[src/rtl/datapath_pkg.sv]
// Shared datapath constants and types used by the return-address stack.
package datapath_pkg;

  localparam int RAS_ADDR_W = 32;
  localparam int RAS_DEPTH  = 8;
  localparam int RAS_PTR_W  = $clog2(RAS_DEPTH);

  typedef logic [RAS_ADDR_W-1:0] addr_t;

endpackage

[src/rtl/ras_storage.sv]
// DEPTH x WIDTH register file: one synchronous write port, one combinational read port.
module ras_storage #(
  parameter int DEPTH = 8,
  parameter int WIDTH = 32,
  parameter int PTR_W = $clog2(DEPTH)
) (
  input  logic             clk,
  input  logic             we,
  input  logic [PTR_W-1:0] wr_index,
  input  logic [WIDTH-1:0] wr_data,
  input  logic [PTR_W-1:0] rd_index,
  output logic [WIDTH-1:0] rd_data
);

  logic [WIDTH-1:0] mem [DEPTH];

  // NOTE: the array is deliberately not reset; validity is tracked by the
  // owner's count, so clearing it would only cost a reset net to every bit.
  always_ff @(posedge clk) begin
    if (we) mem[wr_index] <= wr_data;
  end

  assign rd_data = mem[rd_index];

endmodule

[src/rtl/return_address_stack.sv]
// Return-address stack for jal/jr prediction: circular buffer that overwrites the oldest entry when full.
// Optional RAS_STATS_EN adds saturating overflow/underflow event counters.
module return_address_stack
  import datapath_pkg::*;
#(
  parameter int DEPTH  = RAS_DEPTH,
  parameter int ADDR_W = RAS_ADDR_W
) (
  input  logic              Clk,
  input  logic              Reset,
  input  logic              Push,
  input  logic [ADDR_W-1:0] PushAddress,
  input  logic              Pop,
  input  logic              Flush,
  output logic [ADDR_W-1:0] PopAddress,
  output logic              PopValid,
  output logic [ADDR_W-1:0] TopAddress,
  output logic              Empty,
  output logic              Full,
  output logic              Overflow,
  output logic              Underflow
`ifdef RAS_STATS_EN
  ,
  output logic [15:0]       OverflowCount,
  output logic [15:0]       UnderflowCount
`endif
);

  localparam int PTR_W = $clog2(DEPTH);
  localparam logic [PTR_W:0] DEPTH_CNT = (PTR_W+1)'(DEPTH);

  logic [PTR_W-1:0]  top_q;
  logic [PTR_W:0]    count_q;
  logic [ADDR_W-1:0] top_data;

  logic do_push, do_pop, pop_hit, replace, push_only, ovf_hit, udf_hit;
  logic              wr_en;
  logic [PTR_W-1:0]  wr_index;

  assign Empty = (count_q == '0);
  assign Full  = (count_q == DEPTH_CNT);

  // NOTE: every signal driven here gets a value on every path, so no latches form.
  always_comb begin
    do_push   = Push & ~Flush;
    do_pop    = Pop & ~Flush;
    pop_hit   = do_pop & ~Empty;
    replace   = do_push & pop_hit;
    push_only = do_push & ~pop_hit;
    ovf_hit   = push_only & Full;
    udf_hit   = do_pop & Empty;
    wr_en     = (push_only | replace) & ~Reset;
    wr_index  = replace ? top_q : top_q + 1'b1;
  end

  ras_storage #(
    .DEPTH (DEPTH),
    .WIDTH (ADDR_W),
    .PTR_W (PTR_W)
  ) u_storage (
    .clk      (Clk),
    .we       (wr_en),
    .wr_index (wr_index),
    .wr_data  (PushAddress),
    .rd_index (top_q),
    .rd_data  (top_data)
  );

  // Stale storage must never leak out of an empty stack.
  assign TopAddress = Empty ? '0 : top_data;

  // NOTE: sequential state uses non-blocking assignments so every register
  // samples pre-edge values regardless of statement order.
  always_ff @(posedge Clk) begin
    if (Reset) begin
      top_q      <= '0;
      count_q    <= '0;
      PopAddress <= '0;
      PopValid   <= 1'b0;
      Overflow   <= 1'b0;
      Underflow  <= 1'b0;
    end else if (Flush) begin
      top_q     <= '0;
      count_q   <= '0;
      PopValid  <= 1'b0;
      Overflow  <= 1'b0;
      Underflow <= 1'b0;
    end else begin
      PopValid  <= pop_hit;
      Overflow  <= ovf_hit;
      Underflow <= udf_hit;
      if (pop_hit)      PopAddress <= top_data;
      else if (udf_hit) PopAddress <= '0;

      if (push_only) begin
        top_q <= top_q + 1'b1;
        if (!Full) count_q <= count_q + 1'b1;
      end else if (pop_hit && !replace) begin
        top_q   <= top_q - 1'b1;
        count_q <= count_q - 1'b1;
      end
    end
  end

`ifdef RAS_STATS_EN
  always_ff @(posedge Clk) begin
    if (Reset) begin
      OverflowCount  <= '0;
      UnderflowCount <= '0;
    end else begin
      if (ovf_hit && OverflowCount != 16'hFFFF)  OverflowCount  <= OverflowCount + 16'd1;
      if (udf_hit && UnderflowCount != 16'hFFFF) UnderflowCount <= UnderflowCount + 16'd1;
    end
  end
`endif

endmodule

[config.mk]
export PLATFORM = ihp-sg13g2
export DESIGN_NAME = return_address_stack
export DESIGN_NICKNAME = d
export VERILOG_FILES = /design/src/rtl/datapath_pkg.sv /design/src/rtl/ras_storage.sv /design/src/rtl/return_address_stack.sv
export SDC_FILE = /design/constraint.sdc
export NUM_CORES = 1
export LEC_CHECK = 0
export ABC_AREA = 1
export BUFFER_PORTS_ARGS = -buffer_cell sg13g2_buf_2
export CORE_UTILIZATION = 63
export DETAILED_ROUTE_END_ITERATION = 8
export GPL_TIMING_DRIVEN = 0
export MAX_ROUTING_LAYER = Metal4
export PLACE_DENSITY = 0.87
export SLEW_MARGIN = 15
export SYNTH_ARGS = -nofsm -noshare
export SYNTH_HDL_FRONTEND = slang
export SYNTH_SLANG_ARGS = --single-unit
[constraint.sdc]
create_clock -name Clk -period 2.4 [get_ports Clk]
set_input_delay 0.48 -clock Clk [delete_from_list [all_inputs] [get_ports Clk]]
set_output_delay 0.48 -clock Clk [all_outputs]
set_load 0.02 [all_outputs]
==> results.json, run 1 <==
{
  "clock_path_buffers": 3,
  "taps": 0,
  "fin_setup_tns_ns": 0,
  "die_w_um": 239,
  "fin_cells": 2197,
  "endpoint_kind": "output pin",
  "ir_worst_vdd_mv": 10.4,
  "period_share_pct": 98.8,
  "syn_area_per_cell_um2": 16.3,
  "overflow": 0,
  "io_buffers": 104,
  "hold_viol": 0,
  "via_count": 13700,
  "rsz0062_at_grt": "yes",
  "synth_area_mm2": 0.0263,
  "static-leakage-power_nw": 754,
  "ys_seq_elements": 301,
  "route.metal3.wl_um": 29900,
  "cp_data_required_time_ns": 1.92,
  "crit_fanout": 8,
  "maxCapViolCount": 0,
  "hpwl_um": 53000,
  "area_growth_pct": 24.8,
  "drt_iter0_markers": 1417,
  "post-place-cells": 2132,
  "fp.dieArea_mm2": 0.0573,
  "drv_slew": 0,
  "ios": 106,
  "hp-class": "flop to flop",
  "wl_per_cell_um": 31.5,
  "die_y_um": 239,
  "cts_num_sinks": 301,
  "drive_gt1_share_pct": 13.7,
  "cts_tree": "built",
  "fin_crit_ns": 2.37,
  "first_pass_iters": 5,
  "finalNetCount": 2233,
  "ys_warn_count": 1,
  "critical_path_class": "flop to output pin",
  "cts-hold-fix-buffers": 0,
  "combPwrFrac_pct": 8.4,
  "grt_pass1_vias": 13200,
  "cts_root_buf": "buf_8",
  "clkTransAtPathRegs_ns": 0.03,
  "start_kind": "flop",
  "slew_headroom_pct": 83.5,
  "drt_wl_total_um": 69200,
  "seqPwrFrac_pct": 59.2,
  "start_util_pct": 64.3,
  "num_antenna_cells": 0,
  "synthDistinctLibCells": 23,
  "clkPwrFrac_pct": 32.3,
  "metal2Wirelength_um": 32200,
  "dpl_cell_area_mm2": 0.0303,
  "core_mm2": 0.0409,
  "metal4_length_um": 7140,
  "worst_pin_slew_ns": 0.415,
  "final_common_cell": "o21ai_1",
  "drc": 0,
  "ant_nets": 0,
  "fillers": 1540,
  "switchingPower_w": 0.00235,
  "ctsHtreeMaxLevel": 3,
  "p_int_w": 0.0106,
  "yosys.area.top_type": "dfrbpq_1",
  "cts_buffers": 47,
  "vias_per_cell": 6.23,
  "routabilityCongestion": 0.633,
  "status": "complete, no violations",
  "grt_antenna_before_repair": 0,
  "yosys-top-cells-area": "dfrbpq_1, o21ai_1, nand2_1, buf_8, nand3_1",
  "layout_common_cells": "o21ai_1, dfrbpq_1, tiehi",
  "drv_fanout": 0,
  "stdcell_area_mm2": 0.0328,
  "syn-instance-count": 1610,
  "p_per_area_mw_per_mm2": 394,
  "switching_share_pct": 18.1,
  "grt_pass1_wl_um": 101000,
  "grt_max_degree": 9,
  "rows": 53,
  "fin_worst_skew_ns": 0.00816,
  "grt.total_usage_pct": 21.6,
  "max_freq_mhz": 422,
  "ys_seq_area_share_pct": 56.1,
  "yosysTopAreaCellShare_pct": 56.1,
  "setup-violations-final": 0,
  "arrival_ns": 1.89,
  "clock_latency_ns": 0.31
}
==> worst paths after layout <==
kind / from / endpoint / slack [ns] / depth (start not counted)
setup / recovery: flop / TopAddress[29] / 0.03 / 10
hold reg to reg: u_storage.mem[1][9] / u_storage.mem[1][9] / 0.29 / 2
hold / removal: u_storage.mem[1][9] / u_storage.mem[1][9] / 0.29 / 2
setup reg to reg: count_q[0] / u_storage.mem[6][29] / 0.24 / 14
==> kinds of logic after synthesis <==
kind of cell | synth area share [%]
and+or+nand+nor | 16.3
AOI/OAI and AO/OA | 18.3
DFF | 56.1
buffers and inverters | 8.99
xor gates and xnor gates | 0.276
other | 0.0276
==> power by group through the flow <==
| stage | clock network [W] | registers, W | logic, W |
|---|---|---|---|
| 3_5_place_dp | 0 | 0.00770 | 0.000980 |
| 5_1_grt | 0.00432 | 0.00769 | 0.00120 |
| 6_report | 0.00418 | 0.00766 | 0.00109 |
| 2_1_floorplan | 0 | 0.00766 | 0.000659 |
| 4_1_cts | 0.00416 | 0.00765 | 0.00102 |
| 3_3_place_gp | 0 | 0.00768 | 0.000911 |
==> final cells by class <==
type / count / area, µm² / area share [%]
sequential: 301 / 14700 / 44.9
multi-input combinational: 1075 / 9170 / 27.9
timing repair buffer: 237 / 2250 / 6.86
tie: 301 / 2180 / 6.66
clock buffer: 50 / 2050 / 6.25
buffer: 120 / 1790 / 5.46
inverter: 113 / 619 / 1.89
==> critical path, cell delays in order (launching register included) <==
cell and delay (ns):
dfrbpq_1 0.16, inv_1 0.04, buf_1 0.17, buf_2 0.23, buf_2 0.18, buf_2 0.19
o21ai_1 0.07, o21ai_1 0.12, o21ai_1 0.18, nor2_1 0.12, buf_2 0.13
==> synth_stat cells <==
| cell type | count |
|---|---|
| o21ai_1 | 448 |
| dfrbpq_1 | 301 |
| nand2_1 | 281 |
| inv_1 | 112 |
| nand3_1 | 93 |
| a21oi_1 | 80 |
| nor2_1 | 77 |
| nand2b_1 | 66 |
| buf_1 | 61 |
| buf_8 | 50 |
| nand2_2 | 9 |
| buf_4 | 8 |
| nor2b_1 | 5 |
| xnor2_1 | 5 |
| nor2_2 | 4 |
| nor2b_2 | 2 |
| nor3_1 | 2 |
| a21oi_2 | 1 |
| a22oi_1 | 1 |
| buf_2 | 1 |
| inv_2 | 1 |
| nor4_1 | 1 |
| tiehi | 1 |
==> what timing repair did <==
action,4_1_cts,5_1_grt
pin swaps,4,13
setup buffers,3,12
gates resized for setup,67,42
endpoints found under the setup margin,31,32
==> sequential cells by signal, indices dropped and copies added, names as in the netlist, named ones only <==
name           count
Overflow           1
PopAddress        32
PopValid           1
Underflow          1
count_q            4
top_q              3
u_storage.mem    256
==> routing by layer <==
layer / part of all wire, % / vias to the layer above / track usage [%]
Metal5: 0 / - / -
Metal4: 10 / 0 / 1.84
Metal3: 43 / 924 / 24.3
Metal2: 46 / 6303 / 38.0
Metal1: - / 6450 / -
==> per-stage QoR <==
| stage | util (%) | total power [W] | hold WS (ns) | setup slack, ns |
|---|---|---|---|---|
| after global routing | 80.3 | 0.0132 | 0.295 | -0.0265 |
| after CTS | 79.6 | 0.0128 | 0.287 | 0.00592 |
| after floorplan | - | 0.00832 | 0.265 | 0.790 |
| after global placement | 72.0 | 0.00859 | 0.275 | 0.170 |
| after detailed placement | 74.1 | 0.00868 | 0.279 | -0.229 |
| final | 80.3 | 0.0129 | 0.288 | 0.0287 |
Power figures use the tool's default switching activity.
==> run 2, diff against run 1 <==
CORE_UTILIZATION = 40   (was 63)
PLACE_DENSITY = 0.59   (was 0.87)
==> run 2 against run 1 <==
Net effect:
- non-clock buffer count up 13
- global-route usage down 6.6 points
- die area up 48%
- via count down 6.8%
- first-iteration DRC count down 47%
- sequential power about the same
- maximum frequency up 2.6%
==> results.json, run 2 (synthesis gave the netlist of run 1 again) <==
{
  "hold_depth": 2,
  "fillers": 3785,
  "cp_data_required_time_ns": 2.58,
  "endpoint_kind": "flop",
  "top_regs": "u_storage.mem: 256 flops, PopAddress: 32 flops, count_q: 4 flops",
  "hold_viol": 0,
  "drt_iter0_markers": 748,
  "routabilityCongestion": 0.616,
  "regArea_mm2": 0.0147,
  "drc": 0,
  "period_share_pct": 96.3,
  "p_per_area_mw_per_mm2": 393,
  "cpPeakStageDelay_ns": 0.20,
  "grt.total_usage_pct": 15.0,
  "io_buffers": 104,
  "ios": 106,
  "final_common_cell": "o21ai_1",
  "cts_num_sinks": 301,
  "die_w_um": 291,
  "arrival_ns": 2.49,
  "overflow": 0,
  "num_antenna_cells": 0,
  "grt_antenna_before_repair": 0,
  "drt_wl_total_um": 71600,
  "setup-violations-final": 0,
  "fin_crit_ns": 2.31,
  "wl_per_cell_um": 32.4,
  "core_mm2": 0.0648,
  "clock_path_buffers": 3,
  "crit_fanout": 8,
  "grt_pass1_vias": 13100,
  "route.metal3.wl_um": 34200,
  "metal4_length_um": 2920,
  "largest_reg_flops": 256,
  "fp.dieArea_mm2": 0.0849,
  "first_pass_iters": 5,
  "layout_common_cells": "o21ai_1, tiehi, dfrbpq_1",
  "cts_tree": "built",
  "area_growth_pct": 25.5,
  "ant_nets": 0,
  "max_freq_mhz": 433,
  "slew_headroom_pct": 82.8,
  "path_depth": 25,
  "post-place-cells": 2132,
  "ir_worst_vdd_mv": 13.5,
  "finalNetCount": 2246,
  "drv_fanout": 0,
  "metal2Wirelength_um": 34500,
  "ctsHtreeMaxLevel": 3,
  "grt_max_degree": 9,
  "crit_top_cell": "buf_1",
  "reg2reg_to": "PopAddress[6]",
  "hp-class": "flop to flop",
  "cp_slowest_cell": "dfrbpq_2",
  "via_count": 12800,
  "cts_root_buf": "buf_8",
  "start_kind": "flop",
  "r2r_setup_slack_ns": 0.09,
  "fin_worst_skew_ns": 0.00740,
  "min_from": "u_storage.mem[5][1]",
  "drv_slew": 0,
  "die_y_um": 291,
  "status": "complete, no violations",
  "fin_setup_tns_ns": 0,
  "start_util_pct": 40.6,
  "rows": 67,
  "critical_path_class": "flop to flop",
  "worst_pin_slew_ns": 0.431,
  "cts-hold-fix-buffers": 0,
  "drive_gt1_share_pct": 14.2,
  "fin_cells": 2210,
  "critPathBufInv": 21,
  "top_register": "u_storage.mem",
  "hpwl_um": 56500,
  "maxCapViolCount": 0,
  "vias_per_cell": 5.77,
  "r2r_cells": 25,
  "clkTransAtPathRegs_ns": 0.03,
  "static-leakage-power_nw": 2160,
  "multiInputGateArea_mm2": 0.00919,
  "clock_latency_ns": 0.31,
  "min_to": "u_storage.mem[5][1]",
  "cts_buffers": 47,
  "grt_pass1_wl_um": 103000,
  "cp_top_family": "buffers and inverters",
  "taps": 0,
  "rsz0062_at_grt": "yes"
}
run 2: cell types whose count changed in the layout (fill, tap and decap cells not counted), sizes merged:
cell  previous run  this run
buf            407       420
run 2: report_power, final:
group / switching (W) / internal, W / total [W]
Combinational: 0.000687 / 0.000408 / 0.00110
Sequential: 0.000160 / 0.00748 / 0.00764
Clock: 0.00152 / 0.00272 / 0.00424
run 2: worst max path at each step:
| stage | startpoint | end | slack (ns) |
|---|---|---|---|
| floorplan | Pop | u_storage.mem[1][10] | 0.79 |
| global placement | flop | TopAddress[2] | -0.11 |
| detailed placement | flop | TopAddress[2] | -0.34 |
| CTS | count_q[0] | TopAddress[26] | 0.007 |
| global route | flop | PopAddress[6] | -0.04 |
| finish | flop | PopAddress[6] | 0.09 |
run 2: layer usage:
| metal | global-route usage (%) | part of all wire [%] |
|---|---|---|
| Metal4 | 0.398 | 4.1 |
| Metal2 | 24.9 | 48 |
| Metal3 | 18.8 | 48 |
| Metal5 | - | 0 |
run 2: final cells by class:
class	instances	area share, %
Sequential cell	301	44.7
Multi-Input combinational cell	1075	27.9
Timing Repair Buffer	251	7.22
Tie cell	301	6.62
Clock buffer	50	6.22
Buffer	119	5.47
Inverter	113	1.88
run 2: tightest hold or removal path: cells and delay by family, from the launching register on:
family / cells / cell delay, ns
compound gates: 1 / 0.04
flops: 1 / 0.17
simple gates: 1 / 0.04
run 2: per-stage QoR:
| step | hold WS (ns) | utilization, % | cell area [µm²] | setup WS, ns | total power [W] |
|---|---|---|---|---|---|
| 2_1_floorplan | 0.265 | - | 28500 | 0.790 | 0.00832 |
| 3_3_place_gp | 0.275 | 45.4 | 29400 | -0.112 | 0.00864 |
| 3_5_place_dp | 0.278 | 46.7 | 30300 | -0.343 | 0.00869 |
| 4_1_cts | 0.287 | 50.5 | 32800 | 0.00700 | 0.0129 |
| 5_1_grt | 0.288 | 50.9 | 33000 | -0.0424 | 0.0133 |
| 6_report | 0.285 | 50.9 | 33000 | 0.0897 | 0.0130 |
run 2: timing repair:
action | 4_1_cts | 5_1_grt
resized for setup | 91 | 34
setup endpoints to repair | 32 | 61
setup buffers | 19 | 10
pin swaps | 7 | 9
